--- src/rtl/ram_pkg.sv ---
// Shared types and defaults for the clearable RAM.
//   state_t : clear-engine FSM states
//   src_t   : which register currently drives data_out
package ram_pkg;

   localparam int unsigned DEF_DATA_W      = 8;
   localparam int unsigned DEF_ADDR_W      = 8;
   localparam int unsigned DEF_DEPTH       = 256;
   localparam bit          DEF_WRITE_FIRST = 1'b1;

   typedef enum logic {
      CLEAR = 1'b0,
      READY = 1'b1
   } state_t;

   typedef enum logic [1:0] {
      SRC_ZERO = 2'd0,
      SRC_ARR  = 2'd1,
      SRC_BYP  = 2'd2
   } src_t;

endpackage

--- src/rtl/ram_array.sv ---
// Storage only: one synchronous write port, one synchronous read port, no reset.
//   we/waddr/wdata : write port
//   re/raddr       : read port, rdata updates only on a read and otherwise holds
module ram_array #(
   parameter int unsigned DATA_W = 8,
   parameter int unsigned DEPTH  = 256,
   parameter int unsigned AW     = (DEPTH > 1) ? $clog2(DEPTH) : 1
) (
   input  logic              clk,
   input  logic              we,
   input  logic [AW-1:0]     waddr,
   input  logic [DATA_W-1:0] wdata,
   input  logic              re,
   input  logic [AW-1:0]     raddr,
   output logic [DATA_W-1:0] rdata
);

   logic [DATA_W-1:0] mem [DEPTH];

   // Read returns the pre-write contents when both ports hit one address.
   always_ff @(posedge clk) begin
      if (we) mem[waddr] <= wdata;
      if (re) rdata      <= mem[raddr];
   end

endmodule

--- src/rtl/ram_clr.sv ---
// Single-port RAM with a hardware zero-fill engine.
//   clk, rst      : clock, asynchronous active-high reset
//   clr           : restart the zero-fill
//   we, re, addr  : access request, data_in is write data
//   data_out      : last read data, held between reads
//   rd_valid, err : one-cycle pulses for an accepted read / a rejected access
//   busy          : clear in progress, accesses rejected
module ram_clr
   import ram_pkg::*;
#(
   parameter int unsigned DATA_W      = DEF_DATA_W,
   parameter int unsigned ADDR_W      = DEF_ADDR_W,
   parameter int unsigned DEPTH       = DEF_DEPTH,
   parameter bit          WRITE_FIRST = DEF_WRITE_FIRST
) (
   input  logic              clk,
   input  logic              rst,
   input  logic              clr,
   input  logic              we,
   input  logic              re,
   input  logic [ADDR_W-1:0] addr,
   input  logic [DATA_W-1:0] data_in,
   output logic [DATA_W-1:0] data_out,
   output logic              rd_valid,
   output logic              busy,
   output logic              err
);

   localparam int unsigned CNT_W = ADDR_W + 1;
   localparam int unsigned AW    = (DEPTH > 1) ? $clog2(DEPTH) : 1;

   state_t            state_q, state_d;
   src_t              src_q, src_d;
   logic [CNT_W-1:0]  cnt_q, cnt_d;
   logic [DATA_W-1:0] byp_q;
   logic              rd_valid_d, err_d;
   logic              mem_we, mem_re, in_range, acc;
   logic [AW-1:0]     mem_wa;
   logic [DATA_W-1:0] mem_wd, mem_rd;

   assign acc      = we | re;
   assign in_range = ({1'b0, addr} < CNT_W'(DEPTH));

   // Next-state, clear counter, write mux and strobes.
   always_comb begin
      state_d    = state_q;
      cnt_d      = cnt_q;
      src_d      = src_q;
      mem_we     = 1'b0;
      mem_re     = 1'b0;
      mem_wa     = AW'(addr);
      mem_wd     = data_in;
      rd_valid_d = 1'b0;
      err_d      = 1'b0;
      unique case (state_q)
         CLEAR: begin
            mem_we = 1'b1;
            mem_wa = AW'(cnt_q);
            mem_wd = '0;
            err_d  = acc;
            if (clr) begin
               cnt_d = '0;
            end else if (cnt_q == CNT_W'(DEPTH - 1)) begin
               cnt_d   = '0;
               state_d = READY;
            end else begin
               cnt_d = cnt_q + CNT_W'(1);
            end
         end
         READY: begin
            if (clr) begin
               state_d = CLEAR;
               cnt_d   = '0;
               err_d   = acc;
            end else if (acc && !in_range) begin
               err_d = 1'b1;
            end else begin
               mem_we = we;
               mem_re = re;
               if (re) begin
                  rd_valid_d = 1'b1;
                  src_d      = (WRITE_FIRST && we) ? SRC_BYP : SRC_ARR;
               end
            end
         end
         default: state_d = CLEAR;
      endcase
   end

   // State and strobe registers.
   always_ff @(posedge clk or posedge rst) begin
      if (rst) begin
         state_q  <= CLEAR;
         cnt_q    <= '0;
         src_q    <= SRC_ZERO;
         byp_q    <= '0;
         rd_valid <= 1'b0;
         err      <= 1'b0;
         busy     <= 1'b1;
      end else begin
         state_q  <= state_d;
         cnt_q    <= cnt_d;
         src_q    <= src_d;
         rd_valid <= rd_valid_d;
         err      <= err_d;
         busy     <= (state_d == CLEAR);
         if (src_d == SRC_BYP && rd_valid_d) byp_q <= data_in;
      end
   end

   // data_out is a select between held registers; array rdata only moves on accepted reads.
   always_comb begin
      unique case (src_q)
         SRC_ARR: data_out = mem_rd;
         SRC_BYP: data_out = byp_q;
         default: data_out = '0;
      endcase
   end

   ram_array #(
      .DATA_W (DATA_W),
      .DEPTH  (DEPTH),
      .AW     (AW)
   ) u_array (
      .clk   (clk),
      .we    (mem_we),
      .waddr (mem_wa),
      .wdata (mem_wd),
      .re    (mem_re),
      .raddr (AW'(addr)),
      .rdata (mem_rd)
   );

endmodule

--- config.mk ---
export PLATFORM = asap7
export DESIGN_NAME = ram_clr
export DESIGN_NICKNAME = d
export VERILOG_FILES = /design/src/rtl/ram_pkg.sv /design/src/rtl/ram_array.sv /design/src/rtl/ram_clr.sv
export SDC_FILE = /design/constraint.sdc
export NUM_CORES = 2
export LEC_CHECK = 0
export BUFFER_PORTS_ARGS = -buffer_cell BUFx2_ASAP7_75t_R
export CORE_MARGIN = 1
export CORE_UTILIZATION = 40
export CORNER = TC
export CTS_CLUSTER_DIAMETER = 40
export DETAILED_ROUTE_END_ITERATION = 16
export SLEW_MARGIN = 20
export SYNTH_ARGS = -nofsm -noshare
export SYNTH_HDL_FRONTEND = slang
export SYNTH_SLANG_ARGS = --single-unit
--- constraint.sdc ---
# times in ps, capacitances in fF
create_clock -name clk -period 420 [get_ports clk]
set_input_delay 21 -clock clk [delete_from_list [all_inputs] [get_ports clk]]
set_output_delay 21 -clock clk [all_outputs]
set_load 10 [all_outputs]
==> reports/qor.csv <==
stage;metric;value;unit
final_layout;syn_to_final_growth;5.478;%
final_layout;fin_nets;10670;
worst_setup_path;critPathMaxStageDelay;69;ps
timing;relSlewSlack;-0.8455;%
clocking;cts_made_buffers;117;
yosys;synthDominantCellAreaShare;42.47;%
worst_hold_path;hold_depth;8;
place;place_hpwl;24.50;mm
drt;drt_first_pass_iters;4;
status;violations;max-slew violations;
timing;holdWs;22.78;ps
drt;wire_per_inst;3.309;µm
floorplanning;coreArea;3509;µm²
yosys;yosysTopAreaCell;DFFHQNx1;
place;place_congestion;0.5807;
power;p_per_area;8282;nW/µm²
yosys;ys_seq_area_share;43.09;%
clocking;clk_latency;134;ps
yosys;yosys_most_used_dff;DFFHQNx1;
worst_setup_path;critPathCaptureType;flip-flop;
status;outcome;complete, but fails checks;
final_layout;fillers;16150;
grt;grt_usage;11.51;%
timing;setup_viol;0;
yosys;syn_area;1412;µm²
timing;drv_slew;15;
grt;grt_pass1_vias;83900;
worst_setup_path;cpLargestDelayFamily;simple AND/OR/NAND/NOR gates;
clocking;htreeDepth;3;
yosys;yosysUniqueCellTypes;39;
floorplanning;start_util;40.23;%
drt;drt_iter0_markers;2325;
drt;via_per_inst;8.600;
clocking;cts_buffer_depth;4;
yosys;synth.top_cells.by_area;DFFHQNx1 (42%), AO21x1 (15%), NOR2x1 (13%);
grt;grt.busiest_layer;M2;
worst_hold_path;hold_path_end;cnt_q[6];
place;numPortBuffers;31;
yosys;syn_area_per_cell;0.1303;µm²
worst_setup_path;critPathKind;reg -> reg;
grt;use_m3;23.91;%
worst_setup_path;worst_ep_arrival_time;529;ps
worst_hold_path;hold_start;clr;
timing;tightest_slew;322.7;ps
timing;tns;0;ps
drt;wirelength;37.71;mm
yosys;ys_seq_elements;2079;
timing;fmax;2.412;GHz
clocking;cts.sinks;2079;
final_layout;drive_above_1_share;22.25;%
drt;post-route-drc-count;0;
power;power_leakage;1429;nW
worst_setup_path;crit_buf_inv;3;
worst_setup_path;cp_slowest_cell;DFFASRHQNx1;
timing;skew;19.21;ps
floorplanning;ios;32;
power;total_power;12.33;mW
worst_setup_path;worstPathRequired;534;ps
timing;min_period;414.7;ps
yosys;yosys_warnings;1;
timing;worst_slack;5.347;ps
final_layout;fin_cells;11400;
floorplanning;die_w;61.41;µm
worst_hold_path;min_path_type;in -> reg;
grt;grt_use_m4;2.294;%
timing;rsz0062_at_grt;no;
drt;ant_nets;0;
yosys;async_reset_ff_share;1.106;%
yosys;synth.most_common_cell;AO21x1;
worst_setup_path;crit_top_cell;BUFx6f;
worst_setup_path;cp_max_fo;16;
final_layout;n_antenna_cell;0;
clocking;clk_pin_slew;20;ps
drt;via_count;98020;
power;ir_drop;5.534;mV
place;dp.cells;11090;
timing;post-route-period-util;98.73;%
worst_setup_path;reg2reg_slack;5;ps
floorplanning;dieArea;3771;µm²
floorplanning;rows;219;
timing;hold_viol_final;0;
yosys;synth_common_cells;AO21x1 (2356), NOR2x1 (2112), DFFHQNx1 (2056);
clocking;cts_tree;built;
clocking;cts-root-buf;BUFx16f;
worst_setup_path;reg2reg_to;u_array.mem[42][1];
grt;grt_pass1_wl;53.51;mm
floorplanning;dieHeight;61.41;µm
worst_setup_path;crit_chain;BUFx6f -> NOR2x1 -> AO32x1 -> AND3x1 -> BUFx6f -> AND3x1 -> BUFx6f -> NOR2x1 -> AO21x1;
grt;grt_max_degree;97;
worst_setup_path;r2r_cells;9;
worst_setup_path;timing.rr.start;state_q;
grt;globalRoutem2Util;27.82;%
grt;grt.overflow.total;0;
yosys;synthCells;10830;
worst_setup_path;critPathLaunchType;flip-flop;
run;max_cap_viol_count;0;
place;dp_worst_setup_slack;-17.11;ps
[final cells by class]
class,count,area [µm²],area share (%)
Timing Repair Buffer,701,75.54,5.073
Inverter,417,18.63,1.251
Tap cell,659,19.22,1.290
Tie cell,23,1.006,0.06756
Multi-Input combinational cell,7306,701.5,47.11
Sequential cell,2079,608.2,40.85
Clock inverter,22,2.595,0.1743
Clock buffer,190,62.36,4.188
[report_power, final]
group          leakage (nW)  switching, mW  internal (mW)  total, mW
Combinational           886          0.496          0.414      0.911
Clock                   101           2.15           3.30       5.45
Sequential              441         0.0509           5.93       5.98
Total                  1430           2.69           9.64       12.3
[worst max path at each step]
stage	start	end	slack (ps)	cells after the start
final	state_q	u_array.mem[42][1]	5	9
after global routing	state_q	u_array.mem[44][5]	0.07	9
after CTS	state_q	u_array.mem[120][1]	-4	9
after detailed placement	addr[0]	u_array.rdata[4]	-17	11
after global placement	addr[0]	u_array.rdata[3]	-26	12
after floorplan	state_q	u_array.mem[146][5]	41	10
[through the flow]
stage                     util (%)  instance area, µm²
final                        42.43                1489
after global routing         42.43                1489
after CTS                    42.42                1488
after detailed placement     40.38                1417
after global placement       40.38                1417
after floorplan                  -                1413
[tightest hold or removal path: stages]
cell,delay [ps]
BUFx2,13
BUFx2,16
BUFx2,16
BUFx2,17
BUFx2,18
BUFx2,27
INVx1,22
AND3x1,21
[logic make-up after synthesis]
| family | count (synthesis) | share of synthesized area (%) |
|---|---|---|
| simple gates | 3735 | 23.70 |
| compound gates | 3569 | 25.95 |
| flops | 2079 | 43.09 |
| buf+inv | 1446 | 7.240 |
| xor+xnor | 2 | 0.02272 |
| other cells | 1 | 0.003098 |
[timing repair]
action	4_1_cts	5_1_grt
setup buffers	0	4
resized for setup	7	3
endpoints found under the setup margin	204	341
hold endpoints to repair	470	0
hold buffers	90	0
[state kept, by name (all words and copies together) (netlist names)]
| signal | cells |
|---|---|
| u_array.mem | 2048 |
| cnt_q | 9 |
| byp_q | 8 |
| u_array.rdata | 8 |
| src_q | 2 |
| busy | 1 |
| err | 1 |
| rd_valid | 1 |
| state_q | 1 |
[layout by cell type, fill, tap and decap left out, types with 144 or more instances in the layout]
master,instances
DFFHQNx1,2056
BUFx3,338
OAI21x1,144
BUFx6f,219
AOI211x1,196
OA211x2,607
AND2x2,258
INVx1,410
NOR2x1,2112
AO21x1,2355
NAND2x1,643
OR2x2,335
[metal layers]
metal / vias up / wire length (µm)
M1: 36060 / -
M2: 55650 / 14740
M3: 5867 / 18370
M4: 414 / 3689
M5: 10 / 822
M6: 11 / 43
M7: - / 41
No activity file was read; power rests on OpenSTA's default activity.
